===== src/rtl/otter_intc_if.sv =====
// otter_intc_if: IOBUS register access plus CU interrupt handshake for otter_intc
//   IO_ADDR/IO_WDATA/IO_WR : IOBUS write side (driven by the MCU)
//   IO_RDATA/IO_HIT        : combinational register read data and address-hit flag
//   INT_ACK/MRET           : CU int_taken / mret_exec pulses
//   INTR/CLAIM_ID          : interrupt request to the CU and in-service source id (0 = none)
interface otter_intc_if;
    logic [31:0] IO_ADDR;
    logic [31:0] IO_WDATA;
    logic        IO_WR;
    logic [31:0] IO_RDATA;
    logic        IO_HIT;
    logic        INT_ACK;
    logic        MRET;
    logic        INTR;
    logic [4:0]  CLAIM_ID;
    modport master (output IO_ADDR, IO_WDATA, IO_WR, INT_ACK, MRET,
                    input  IO_RDATA, IO_HIT, INTR, CLAIM_ID);
    modport slave  (input  IO_ADDR, IO_WDATA, IO_WR, INT_ACK, MRET,
                    output IO_RDATA, IO_HIT, INTR, CLAIM_ID);
endinterface


===== src/rtl/otter_intc.sv =====
// otter_intc: multi-source fixed-priority interrupt controller for the OTTER MCU
//   CLK    : system clock, rising edge
//   RST    : asynchronous reset, active-low
//   IRQ_IN : asynchronous requests, bit 0 = highest priority
//   bus    : otter_intc_if.slave (IOBUS register block + CU INTR/INT_ACK/MRET/CLAIM_ID)
//   Optional macro OTTER_INTC_SWTRIG_EN adds the write-only SW_SET register at offset 0x14.
module otter_intc #(
    parameter int          NUM_SRC     = 8,
    parameter logic [31:0] BASE_ADDR   = 32'h1100_0100,
    parameter int          SYNC_STAGES = 2
) (
    input  logic               CLK,
    input  logic               RST,
    input  logic [NUM_SRC-1:0] IRQ_IN,
    otter_intc_if.slave        bus
);
`ifdef OTTER_INTC_SWTRIG_EN
    localparam logic [31:0] SPAN = 32'h18;
`else
    localparam logic [31:0] SPAN = 32'h14;
`endif
    typedef enum logic [1:0] {IDLE, REQ, SERVICE} state_t;
    state_t             state_q, state_d;
    logic [NUM_SRC-1:0] sync_q [SYNC_STAGES];
    logic [NUM_SRC-1:0] sync_d [SYNC_STAGES];
    logic [NUM_SRC-1:0] prev_q, prev_d, pending_q, pending_d, enable_q, enable_d, edge_q, edge_d;
    logic [4:0]         claim_q, claim_d, win_id, claim_rd;
    logic [31:0]        off, rd;
    logic [2:0]         word;
    logic               wr_en, unused_wdata;
    logic [NUM_SRC-1:0] synced, active, win_mask, set_v, clr_v, wdata;
    // Unsigned offset compare also rejects addresses below BASE_ADDR (they wrap high).
    assign off          = bus.IO_ADDR - BASE_ADDR;
    assign bus.IO_HIT   = off < SPAN;
    assign word         = off[4:2];
    assign wr_en        = bus.IO_WR & bus.IO_HIT;
    assign wdata        = bus.IO_WDATA[NUM_SRC-1:0];
    assign unused_wdata = ^bus.IO_WDATA[31:NUM_SRC];
    assign synced       = sync_q[SYNC_STAGES-1];
    assign active       = pending_q & enable_q;
    // Two's-complement trick isolates the lowest set bit = highest-priority winner.
    assign win_mask     = active & (~active + NUM_SRC'(1));
    assign bus.INTR     = state_q == REQ;
    assign bus.CLAIM_ID = claim_q;
    assign claim_rd     = state_q == SERVICE ? claim_q : win_id;
    always_comb begin
        win_id = '0;
        for (int i = NUM_SRC - 1; i >= 0; i--)
            if (active[i]) win_id = 5'(i + 1);
    end
    always_comb begin
        sync_d[0] = IRQ_IN;
        for (int s = 1; s < SYNC_STAGES; s++) sync_d[s] = sync_q[s-1];
        prev_d  = synced;
        set_v   = edge_q & synced & ~prev_q;
        clr_v   = (wr_en && word == 3'd0) ? wdata : '0;
`ifdef OTTER_INTC_SWTRIG_EN
        set_v   = set_v | ((wr_en && word == 3'd5) ? wdata : '0);
`endif
        state_d = state_q;
        claim_d = claim_q;
        case (state_q)
            IDLE:    if (|active) state_d = REQ;
            REQ:
                if (!(|active)) state_d = IDLE;
                else if (bus.INT_ACK) begin
                    state_d = SERVICE;
                    claim_d = win_id;
                    clr_v   = clr_v | win_mask;
                end
            SERVICE:
                if (bus.MRET || (wr_en && word == 3'd4)) begin
                    state_d = IDLE;
                    claim_d = '0;
                end
            default: state_d = IDLE;
        endcase
        // Edge bits: set beats clear; level bits simply follow the synchronised input.
        pending_d = (edge_q & (set_v | (pending_q & ~clr_v))) | (~edge_q & synced);
        enable_d  = (wr_en && word == 3'd1) ? wdata : enable_q;
        edge_d    = (wr_en && word == 3'd2) ? wdata : edge_q;
    end
    always_comb begin
        rd = '0;
        case (word)
            3'd0:    rd = 32'(pending_q);
            3'd1:    rd = 32'(enable_q);
            3'd2:    rd = 32'(edge_q);
            3'd3:    rd = 32'(claim_rd);
            default: rd = '0;
        endcase
        bus.IO_RDATA = bus.IO_HIT ? rd : '0;
    end
    always_ff @(posedge CLK or negedge RST) begin
        if (!RST) begin
            sync_q    <= '{default: '0};
            prev_q    <= '0;
            pending_q <= '0;
            enable_q  <= '0;
            edge_q    <= '0;
            claim_q   <= '0;
            state_q   <= IDLE;
        end else begin
            sync_q    <= sync_d;
            prev_q    <= prev_d;
            pending_q <= pending_d;
            enable_q  <= enable_d;
            edge_q    <= edge_d;
            claim_q   <= claim_d;
            state_q   <= state_d;
        end
    end
endmodule


===== src/flat_wrapper.sv =====
// flat-port wrapper written by rule: the top's interface ports become plain ports
module otter_intc_flat 
#(
    parameter int          NUM_SRC     = 8,
    parameter logic [31:0] BASE_ADDR   = 32'h1100_0100,
    parameter int          SYNC_STAGES = 2
)
  (CLK, RST, IRQ_IN, bus_IO_ADDR, bus_IO_WDATA, bus_IO_WR, bus_INT_ACK, bus_MRET, bus_IO_RDATA, bus_IO_HIT, bus_INTR, bus_CLAIM_ID);
  otter_intc_if bus_i ();
  input  logic CLK;
  input  logic RST;
  input  logic [NUM_SRC-1:0] IRQ_IN;
  input wire logic [$bits(bus_i.IO_ADDR)-1:0] bus_IO_ADDR;
  input wire logic [$bits(bus_i.IO_WDATA)-1:0] bus_IO_WDATA;
  input wire logic [$bits(bus_i.IO_WR)-1:0] bus_IO_WR;
  input wire logic [$bits(bus_i.INT_ACK)-1:0] bus_INT_ACK;
  input wire logic [$bits(bus_i.MRET)-1:0] bus_MRET;
  output wire logic [$bits(bus_i.IO_RDATA)-1:0] bus_IO_RDATA;
  output wire logic [$bits(bus_i.IO_HIT)-1:0] bus_IO_HIT;
  output wire logic [$bits(bus_i.INTR)-1:0] bus_INTR;
  output wire logic [$bits(bus_i.CLAIM_ID)-1:0] bus_CLAIM_ID;
  assign bus_i.IO_ADDR = bus_IO_ADDR;
  assign bus_i.IO_WDATA = bus_IO_WDATA;
  assign bus_i.IO_WR = bus_IO_WR;
  assign bus_i.INT_ACK = bus_INT_ACK;
  assign bus_i.MRET = bus_MRET;
  assign bus_IO_RDATA = bus_i.IO_RDATA;
  assign bus_IO_HIT = bus_i.IO_HIT;
  assign bus_INTR = bus_i.INTR;
  assign bus_CLAIM_ID = bus_i.CLAIM_ID;
  otter_intc #(.NUM_SRC(NUM_SRC), .BASE_ADDR(BASE_ADDR), .SYNC_STAGES(SYNC_STAGES)) u_core (.CLK(CLK), .RST(RST), .IRQ_IN(IRQ_IN), .bus(bus_i));
endmodule

===== config.mk =====
export PLATFORM = ihp-sg13g2
export DESIGN_NAME = otter_intc_flat
export DESIGN_NICKNAME = d
export VERILOG_FILES = /design/src/rtl/otter_intc_if.sv /design/src/rtl/otter_intc.sv /design/src/flat_wrapper.sv
export SDC_FILE = /design/constraint.sdc
export NUM_CORES = 1
export LEC_CHECK = 0
export BUFFER_PORTS_ARGS = -buffer_cell sg13g2_buf_2
export CAP_MARGIN = 20
export CORE_MARGIN = 24
export CORE_UTILIZATION = 54
export DETAILED_ROUTE_END_ITERATION = 10
export HOLD_SLACK_MARGIN = 0.1
export PLACE_DENSITY = 0.87
export SLEW_MARGIN = 20
export SYNTH_ARGS = -nofsm -noshare
export SYNTH_HDL_FRONTEND = slang
export SYNTH_SLANG_ARGS = --single-unit

===== constraint.sdc =====
create_clock -name CLK -period 2.3 [get_ports CLK]
set_input_delay 0.23 -clock CLK [delete_from_list [all_inputs] [get_ports CLK]]
set_output_delay 0.23 -clock CLK [all_outputs]
set_load 0.01 [all_outputs]

==> impl_results.md, run 1 <==
* Status: finished, final reports clean
* CTS H-tree lvls at 3
* # DRC at 0
* Max clock buf depth at 2
* GR Util All Layers at 0.06708
* IO Pins at 116
* Sw Share at 0.1422
* Drt initial violations at 178
* Leak at 210.0 nW
* Max-cap violations at 0
* RSZ-0062 raised after global routing: false
* Min Clock Period, post-route at 1688 ps
* Max_slew headroom at 0.7677
* Flop pwr share at 0.749
* Largest net degree at the start of global routing at 9
* Initial antenna violation count at 0
* Most frequent cells in the layout: 64 x buf_2, 54 x dfrbpq_1, 29 x nand2_1
* Hold Vio Cnt, Final at 0
* Setup Crit Path Kind: reg2out
* Root buffer cell: buf_4
* Die H at 143.6 µm
* Num CTS Buffers at 9
* ANT cells at 0
* Routed wire per std cell at 26.72 µm
* Final setup fails at 0
* Least-Margin Pin Slew at 582.6 ps
* Final Worst Setup Slack at 612.3 ps
* Sinks on Clock Net at 54
* Syn-to-layout area delta at 18.54%
* Yosys warns at 1
* Via/cell ratio at 5.984
* Worst skew pair latency at 230 ps
* Nets at 460
* Clock power frac at 0.191
* RePlAce Congestion at 0.5729
* PortBufs at 64
* Top FF cell, synth: dfrbpq_1
* Worst-path maximum fanout at 5
* Final Max Slew Viols at 0
* Row count at 24
* First-pass GRT wire length at 15.09 mm
* Die area at 0.02061 mm²
* Total power at 0.001713 W
* Pwr Density at 293.1 mW/mm²
* # Taps at 0
* Combinational fraction of design power at 0.060
* Most common cell after layout, fill and taps aside: buf_2
* Final Cell Area at 0.005846 mm²
* Total grt overflow at 0
* Setup Fix Bufs, Post-CTS at 0
* Distinct cells, synth at 27
* Max-fanout violation count at 0
* Mapped Cells at 290
* CTS tree: done
* Internal power at 0.001469 W
* Clock Skew at 4.276 ps
* Hold Buf Count CTS at 8
* Hold slack at 171.0 ps
* Final cycle utilization of the critical path at 0.7338
* Initial Util at 0.5691
* Detailed placer's ending HPWL at 8.429 mm
* Core ar. at 0.008666 mm²
* Post-DRT Antenna Nets at 0
* Via count at 2292
* Place WS at 708.4 ps
* Number of global-route vias before repair at 2289
* Fmax at 592.5 MHz
* FF+latch count, synth at 54
* CP endpoint kind: output pin
* PostCTS Resize Cnt at 0
* Max rail drop VDD at 3.306 mV
* Multi-input gate area at 0.001950 mm²
* Mean area per synthesized cell at 17.01 µm²
* Setup_tns at 0 ps
* Critical Path RT at 2070 ps
* Share of layout cells above drive strength 1 at 0.1958
* Pre-Repair DR Iteration Count at 4
* Sequential-to-total area share from yosys stat at 0.5365
* Final WL at 10.24 mm
* Net switching power at 0.0002437 W
* FILL cells at 415
* Die width at 143.6 µm
* CP Launch Type: flop
* CTS clk-pin slew, worst paths at 50 ps
* Crit path DAT at 1460 ps
* Hold WC Path Type: in2reg
* Post-Syn Area at 0.004932 mm²
* Area after DPL at 0.005574 mm²
* Sequential standard cell area at 0.002645 mm²
[metal layers]
layer,GRT usage,wire [µm],vias to the layer above
Metal2,0.1652,5112,1015
Metal5,0,0,-
Metal3,0.1059,4603,76
Metal1,-,-,1201
Metal4,0.004583,519,0
[metrics by stage]
step / utilization / cells
after floorplan: - / 314
after global placement: 0.6432 / 364
after detailed placement: 0.6432 / 364
after CTS: 0.6746 / 383
after global routing: 0.6746 / 383
final: 0.6746 / 383
[registers in the layout, summed over array words and instances (netlist names)]
signal and cells:
u_core.edge_q 8, u_core.enable_q 8, u_core.pending_q 8, u_core.prev_d 8, u_core.prev_q 8, u_core.sync_d 8
u_core.bus.CLAIM_ID 4, u_core.state_q 2
[final timing paths]
check                                    from                     end  slack [ps]  cells past startpoint
setup reg to reg           u_core.enable_q[4]  u_core.bus.CLAIM_ID[1]         780                      5
min in group asynchronous                 RST        u_core.sync_d[2]         220                      1
hold / removal                    bus_INT_ACK       u_core.state_q[0]         170                      2
hold reg to reg              u_core.sync_d[0]        u_core.prev_d[0]         200                      0
max in group asynchronous                 RST        u_core.sync_d[0]        1450                      4
setup / recovery           u_core.enable_q[4]         bus_IO_RDATA[3]         610                      6
[area by class of cell]
cell class	count	area share
Sequential cell	54	0.4525
Multi-Input combinational cell	187	0.3336
Timing Repair Buffer	89	0.1428
Tie cell	25	0.03104
Clock buffer	9	0.02235
Inverter	17	0.01583
Clock inverter	2	0.001862
[cells in the mapped netlist, types with 2 or more instances]
| library cell | count | share of area |
|---|---|---|
| a22oi_1 | 13 | 0.029 |
| nor3_1 | 9 | 0.017 |
| a21oi_1 | 10 | 0.018 |
| buf_2 | 2 | 0.0037 |
| nand4_1 | 7 | 0.015 |
| mux2_1 | 24 | 0.088 |
| nor2_1 | 16 | 0.024 |
| a221oi_1 | 3 | 0.0088 |
| and2_1 | 7 | 0.013 |
| buf_1 | 28 | 0.041 |
| nand2b_1 | 5 | 0.0092 |
| nand3_1 | 13 | 0.024 |
| or2_1 | 4 | 0.0074 |
| nand2_1 | 29 | 0.043 |
| inv_1 | 17 | 0.019 |
| o21ai_1 | 21 | 0.039 |
| nor4_1 | 12 | 0.026 |
| nor2b_1 | 8 | 0.015 |
| dfrbpq_1 | 54 | 0.54 |
[cells by family (layout without fill, tap and decap cells)]
family / Yosys count / after routing / synth area share
AOI/OAI and AO/OA: 47 / 47 / 0.09446
and+or+nand+nor: 114 / 114 / 0.2057
xor gates and xnor gates: 1 / 1 / 0.002944
muxes: 25 / 25 / 0.09236
other: 1 / 25 / 0.001472
DFF: 54 / 54 / 0.5365
buffers and inverters: 48 / 117 / 0.06660
[worst max-delay path, stage by stage (launching register included)]
cell	delay, ps
dfrbpq_1	230
a22oi_1	220
nand4_1	310
nor3_1	160
o21ai_1	80
a21oi_1	110
buf_2	110
[power groups by stage]
stage | Clock, W | Sequential (W) | Combinational [W]
after global placement | 0 | 0.00130 | 0.0000892
final | 0.000327 | 0.00128 | 0.000104
after detailed placement | 0 | 0.00130 | 0.0000925
after CTS | 0.000338 | 0.00128 | 0.000101
after global routing | 0.000373 | 0.00128 | 0.000114
after floorplan | 0 | 0.00130 | 0.0000455
No activity file was read; power rests on OpenSTA's default activity.
==> run 2, diff against run 1 <==
--- a/config.mk
+++ b/config.mk
@@ -8,10 +8,10 @@
 export BUFFER_PORTS_ARGS = -buffer_cell sg13g2_buf_2
 export CAP_MARGIN = 20
 export CORE_MARGIN = 24
-export CORE_UTILIZATION = 54
+export CORE_UTILIZATION = 45
 export DETAILED_ROUTE_END_ITERATION = 10
 export HOLD_SLACK_MARGIN = 0.1
-export PLACE_DENSITY = 0.87
+export PLACE_DENSITY = 0.77
 export SLEW_MARGIN = 20
 export SYNTH_ARGS = -nofsm -noshare
 export SYNTH_HDL_FRONTEND = slang
==> constraint.sdc (replaced) <==
create_clock -name CLK -period 1.4 [get_ports CLK]
set_input_delay 0.14 -clock CLK [delete_from_list [all_inputs] [get_ports CLK]]
set_output_delay 0.14 -clock CLK [all_outputs]
set_load 0.01 [all_outputs]
==> impl_results.md, run 2 (synthesized netlist as in run 1, its figures left out) <==
* Status: finished, final reports clean (unchanged)
* Hold WC Path Type: in2reg (unchanged)
* RePlAce Congestion at 0.6227 (was 0.5729)
* Min Clock Period, post-route at 1377 ps
* Worst hold path startpoint: bus_MRET (was bus_INT_ACK)
* Post-DRT Antenna Nets at 0 (unchanged)
* Non-Filler Instances at 423 (was 383)
* Max-cap violations at 0 (unchanged)
* Most frequent cell on the critical path: buf_2
* Root buffer cell: buf_4 (unchanged)
* CP bufs+invs at 2 (was 1)
* Row count at 27 (was 24)
* Max-fanout violation count at 0 (unchanged)
* Hold Vio Cnt, Final at 0 (unchanged)
* Max rail drop VDD at 5.653 mV (was 3.306 mV)
* Most common cell after layout, fill and taps aside: buf_2 (unchanged)
* Nets at 500 (was 460)
* Via count at 2451 (was 2292)
* Setup_tns at 0 ps (unchanged)
* PortBufs at 64 (unchanged)
* Critical-path cell list: a22oi_1 > buf_2 > nand2b_1 > a221oi_1 > o21ai_1 > a21oi_1 > buf_2 (was a22oi_1 > nand4_1 > nor3_1 > o21ai_1 > a21oi_1 > buf_2)
* Detailed placer's ending HPWL at 8.368 mm (was 8.429 mm)
* Leak at 310.6 nW (was 210.0 nW)
* Core ar. at 0.01068 mm² (was 0.008666 mm²)
* IO Pins at 116 (unchanged)
* FILL cells at 569 (was 415)
* Pwr Density at 456.0 mW/mm² (was 293.1 mW/mm²)
* Final Max Slew Viols at 0 (unchanged)
* Final WL at 10.87 mm (was 10.24 mm)
* Most frequent cells in the layout: 73 x buf_2, 42 x dfrbpq_1, 38 x buf_1 (was 64 x buf_2, 54 x dfrbpq_1, 29 x nand2_1)
* Final cycle utilization of the critical path at 0.9839
* Die H at 152.7 µm (was 143.6 µm)
* Max_slew headroom at 0.8871 (was 0.7677)
* Max clock buf depth at 2 (unchanged)
* Worst Hold End: u_core.bus.CLAIM_ID[1] (was u_core.state_q[0])
* Worst-path maximum fanout at 5 (unchanged)
* Slowest cell on the critical path: dfrbpq_2 (was nand4_1)
* # Taps at 0 (unchanged)
* Initial antenna violation count at 0 (unchanged)
* Largest stage delay, worst path at 210 ps (was 310 ps)
* Share of layout cells above drive strength 1 at 0.2459 (was 0.1958)
* Reg2Reg Capture Point: u_core.bus.CLAIM_ID[1] (unchanged)
* CTS clk-pin slew, worst paths at 50 ps (about the same)
* RSZ-0062 raised after global routing: true (was false)
* Syn-to-layout area delta at 27.56% (was 18.54%)
* Worst skew pair latency at 240 ps (was 230 ps)
* Crit path DAT at 1240 ps (was 1460 ps)
* Routed wire per std cell at 25.70 µm (was 26.72 µm)
* # DRC at 0 (unchanged)
* Num CTS Buffers at 9 (unchanged)
* Fmax at 726.0 MHz
* Critical path's top delay family: compound AO/OA/AOI/OAI gates (was simple AND/OR/NAND/NOR gates)
* CTS tree: done (unchanged)
* Hold slack at 131.4 ps (was 171.0 ps)
* Critical Path RT at 1260 ps (was 2070 ps)
* Total grt overflow at 0 (unchanged)
* R2r startpoint: u_core.enable_q[5] (was u_core.enable_q[4])
* Drt initial violations at 145 (was 178)
* Slack of the worst reg-to-reg path at 100 ps (was 780 ps)
* Cells after DPL at 373 (was 364)
* Die width at 152.7 µm (was 143.6 µm)
* Sinks on Clock Net at 54 (unchanged)
* CP Launch Type: flop (unchanged)
* Number of global-route vias before repair at 2470 (was 2289)
* Pre-Repair DR Iteration Count at 4 (unchanged)
* Stages on worst setup path at 7 (was 6)
* Largest net degree at the start of global routing at 9 (unchanged)
* Setup Crit Path Kind: reg2out (unchanged)
* Via/cell ratio at 5.794 (was 5.984)
* Least-Margin Pin Slew at 283.2 ps (was 582.6 ps)
* Die area at 0.02331 mm² (was 0.02061 mm²)
* Hold path depth at 4 (was 2)
* ANT cells at 0 (unchanged)
* Final setup fails at 0 (unchanged)
* CTS H-tree lvls at 3 (unchanged)
* R2R cell count at 8 (was 5)
* Clock Skew at 7.068 ps (was 4.276 ps)
* GR Util All Layers at 0.06155 (was 0.06708)
* CP endpoint kind: output pin (unchanged)
* Initial Util at 0.4618 (was 0.5691)
* First-pass GRT wire length at 16.31 mm (was 15.09 mm)
-- run 2: changes by cell type in the layout (fill, tap and decap cells not counted), moves of 2 or more --
| cell | delta |
|---|---|
| dlygate4sd3_1 | +9 |
| nand2_1 | -2 |
| dfrbpq_2 | +12 |
| buf_2 | +9 |
| nand2_2 | +2 |
| buf_1 | +21 |
| dfrbpq_1 | -12 |
-- run 2: worst max path at each step --
stage | start | to | slack [ps]
finish | u_core.enable_q[3] | bus_IO_RDATA[1] | 20
global route | u_core.enable_q[3] | bus_IO_RDATA[1] | -50
CTS | u_core.enable_q[5] | bus_IO_RDATA[3] | -6
detailed placement | bus_IO_ADDR[24] | bus_IO_RDATA[6] | 50
global placement | bus_IO_ADDR[24] | bus_IO_RDATA[4] | 70
floorplan | u_core.enable_q[3] | u_core.bus.CLAIM_ID[1] | 200
-- run 2: final cells by class --
type | instances | area, µm² | share of cell area
clock buffers | 9 | 130.6 | 0.02077
inverters | 17 | 92.53 | 0.01471
clock inverters | 2 | 10.89 | 0.001731
tie cells | 25 | 181.4 | 0.02884
repair buffers | 129 | 1230 | 0.1956
flip-flops and latches | 54 | 2667 | 0.4240
multi-input cells | 187 | 1978 | 0.3144
-- run 2: timing repair --
item	CTS	global route
pin swaps	5	16
gates resized for setup	1	21
endpoints found under the hold margin	12	9
hold buffers	11	6
setup endpoints to repair	3	12
setup buffers	7	17
-- run 2: through the flow --
stage	util	instance area [µm²]	power [W]	setup WS (ps)
2_1_floorplan	-	5106	0.002205	202.9
3_3_place_gp	0.5297	5657	0.002281	70.02
3_5_place_dp	0.5297	5657	0.002287	52.84
4_1_cts	0.5647	6031	0.002867	-5.727
5_1_grt	0.5890	6291	0.002962	-45.90
6_report	0.5890	6291	0.002869	22.54
-- run 2: metal layers --
layer | global-route usage | wire, µm | vias up
Metal1 | - | - | 1276
Metal2 | 0.1472 | 5455 | 1100
Metal3 | 0.1037 | 5021 | 75
Metal4 | 0 | 393 | 0
Metal5 | 0 | 0 | -
-- run 2: report_power, final --
part / internal (W) / switching [W] / total [W]
registers: 0.00210 / 0.0000130 / 0.00211
logic: 0.0000962 / 0.0000952 / 0.000191
clock network: 0.000242 / 0.000325 / 0.000567
-- run 2: worst reg2reg max path, delay by kind of cell (launching register included) --
kind / cells / stage delay, ps
and+or+nand+nor: 2 / 260
DFF: 1 / 200
AOI/OAI and AO/OA: 2 / 300
muxes: 1 / 200
buffers and inverters: 3 / 240
==> run 3, diff against run 2 <==
==> constraint.sdc (replaced) <==
create_clock -name CLK -period 1.4 [get_ports CLK]
set_input_delay 0 -clock CLK [delete_from_list [all_inputs] [get_ports CLK]]
set_output_delay 0 -clock CLK [all_outputs]
set_load 0.01 [all_outputs]
==> impl_results.md, run 3 (synthesized netlist as in run 1, its figures left out) <==
* Flop pwr share at 0.738 (was 0.736)
* Die area at 0.02331 mm² (unchanged)
* Worst skew pair latency at 240 ps (about the same)
* Clock power frac at 0.194 (was 0.198)
* Initial antenna violation count at 0 (unchanged)
* Global Route Metal4 Usage at 0.002905 (was 0)
* GR Util Metal3 at 0.1001 (was 0.1037)
* Total grt overflow at 0 (unchanged)
* Largest net degree at the start of global routing at 9 (unchanged)
* Critical Path RT at 1520 ps (was 1260 ps)
* Post-layout util at 0.5838 (was 0.5890)
* Max-fanout violation count at 0 (unchanged)
* Sinks on Clock Net at 54 (unchanged)
* Post-DRT Antenna Nets at 0 (unchanged)
* Final Max Slew Viols at 0 (unchanged)
* CP Launch Type: input pin (was flop)
* Max-cap violations at 0 (unchanged)
* Least-Margin Pin Slew at 260.1 ps (was 283.2 ps)
* Slack of the worst reg-to-reg path at 170 ps (was 100 ps)
* Most Crowded Layer GR: Metal2 (unchanged)
* Sw Share at 0.1478 (was 0.1511)
* Hold WC Path Type: in2reg (unchanged)
* Number of global-route vias before repair at 2400 (was 2470)
* Nets at 491 (was 500)
* CTS H-tree lvls at 3 (unchanged)
* Most frequent cells in the layout: 68 x buf_2, 46 x dfrbpq_1, 30 x buf_1 (was 73 x buf_2, 42 x dfrbpq_1, 38 x buf_1)
* Net switching power at 0.0004224 W (was 0.0004334 W)
* Min Clock Period, post-route at 1300 ps (was 1377 ps)
* Worst Hold End: u_core.state_q[1] (was u_core.bus.CLAIM_ID[1])
* Clock Skew at 5.453 ps (was 7.068 ps)
* Pwr Density at 458.3 mW/mm² (was 456.0 mW/mm²)
* Root buffer cell: buf_4 (unchanged)
* Syn-to-layout area delta at 26.42% (was 27.56%)
* IO Pins at 116 (unchanged)
* Share of layout cells above drive strength 1 at 0.2174 (was 0.2459)
* R2r startpoint: u_core.state_q[0] (was u_core.enable_q[5])
* First-pass GRT wire length at 16.08 mm (was 16.31 mm)
* Die width at 152.7 µm (unchanged)
* Core ar. at 0.01068 mm² (unchanged)
* Max rail drop VDD at 6.933 mV (was 5.653 mV)
* R2R cell count at 5 (was 8)
* RSZ-0062 raised after global routing: false (was true)
* Routed wire per std cell at 26.00 µm (was 25.70 µm)
* PortBufs at 64 (unchanged)
* Final WL at 10.77 mm (was 10.87 mm)
* CTS clk-pin slew, worst paths at 50 ps (about the same)
* Final setup fails at 0 (unchanged)
* Setup Crit Path Kind: in2reg (was reg2out)
* Via count at 2377 (was 2451)
* Die H at 152.7 µm (unchanged)
* Max clock buf depth at 2 (unchanged)
* Max_slew headroom at 0.8963 (was 0.8871)
* Most common cell after layout, fill and taps aside: buf_2 (unchanged)
* Pre-Repair DR Iteration Count at 4 (unchanged)
* Hold Vio Cnt, Final at 0 (unchanged)
* Hold path depth at 4 (unchanged)
* Final cycle utilization of the critical path at 0.9283 (was 0.9839)
* Crit path DAT at 1410 ps (was 1240 ps)
* Reg2Reg Capture Point: u_core.bus.CLAIM_ID[1] (unchanged)
* Worst hold path startpoint: bus_IO_ADDR[4] (was bus_MRET)
* Combinational fraction of design power at 0.068 (was 0.067)
* Initial Util at 0.4618 (unchanged)
* RePlAce Congestion at 0.6172 (was 0.6227)
* ANT cells at 0 (unchanged)
* FILL cells at 572 (was 569)
* GR Layer Usage Metal2 at 0.1493 (was 0.1472)
* Detailed placer's ending HPWL at 8.360 mm (was 8.368 mm)
* # Taps at 0 (unchanged)
* Status: finished, final reports clean (unchanged)
* Fmax at 769.5 MHz (was 726.0 MHz)
* Setup_tns at 0 ps (unchanged)
* Leak at 314.7 nW (was 310.6 nW)
* Internal power at 0.002435 W (about the same)
* Worst-path maximum fanout at 4 (was 5)
* GR Util All Layers at 0.06164 (was 0.06155)
* # DRC at 0 (unchanged)
* CP endpoint kind: flop (was output pin)
* Row count at 27 (unchanged)
* Via/cell ratio at 5.742 (was 5.794)
* CTS tree: done (unchanged)
* Drt initial violations at 183 (was 145)
* Num CTS Buffers at 9 (unchanged)
run 3: through the flow:
step                      hold WS, ps  cell area [µm²]  setup WS (ps)  power (W)  std cells
after detailed placement        91.03             5645          200.8   0.002286        373
after floorplan                 32.23             5106          202.9   0.002205        314
after global placement          91.00             5645          241.1   0.002281        373
after global routing            135.0             6234          7.257   0.002949        414
after CTS                       111.9             6162          5.155   0.002868        408
final                           137.1             6234          100.4   0.002857        414
run 3: how the worst max path moves through the flow:
stage / start / endpoint / slack (ps) / cells after the start
floorplan: u_core.enable_q[3] / u_core.bus.CLAIM_ID[1] / 200 / 5
global placement: u_core.enable_q[1] / bus_IO_RDATA[3] / 240 / 7
detailed placement: bus_IO_ADDR[24] / u_core.edge_q[7] / 200 / 7
CTS: u_core.enable_q[5] / bus_IO_RDATA[3] / 5 / 7
global route: u_core.pending_q[1] / bus_IO_RDATA[3] / 7 / 7
finish: bus_IO_ADDR[21] / u_core.bus.CLAIM_ID[1] / 100 / 7
run 3: worst max-delay path, cell delays in order:
cell and delay [ps]:
buf_2 60, nor4_1 250, and4_1 260, nand4_1 210, o21ai_1 150, dlygate4sd3_1 410
nand2b_1 60
run 3: power groups by stage:
stage | combinational [W] | clock (W) | sequential (W)
global placement | 0.000150 | 0 | 0.00213
CTS | 0.000189 | 0.000574 | 0.00211
floorplan | 0.0000748 | 0 | 0.00213
global route | 0.000212 | 0.000628 | 0.00211
detailed placement | 0.000154 | 0 | 0.00213
finish | 0.000193 | 0.000556 | 0.00211
run 3: metal layers:
| layer | share of wire | routed length (µm) | up-vias |
|---|---|---|---|
| Metal5 | 0.0042 | 45 | - |
| Metal4 | 0.034 | 368 | 5 |
| Metal3 | 0.44 | 4775 | 71 |
| Metal2 | 0.52 | 5576 | 1044 |
| Metal1 | - | - | 1257 |
run 3: layout make-up:
| class | count | area (µm²) | share of cell area |
|---|---|---|---|
| clock buffers | 9 | 130.6 | 0.02095 |
| clock inverters | 2 | 10.89 | 0.001746 |
| inverters | 17 | 92.53 | 0.01484 |
| multi-input cells | 187 | 1965 | 0.3152 |
| flip-flops and latches | 54 | 2660 | 0.4267 |
| tie cells | 25 | 181.4 | 0.02910 |
| repair buffers | 120 | 1194 | 0.1915 |
run 3: timing repair:
action / 4_1_cts / 5_1_grt
endpoints found under the hold margin: 41 / 0
setup endpoints to repair: 1 / 3
gates resized for setup: 1 / 11
setup buffers: 2 / 6
pin swaps: 3 / 7
hold buffers: 22 / 0
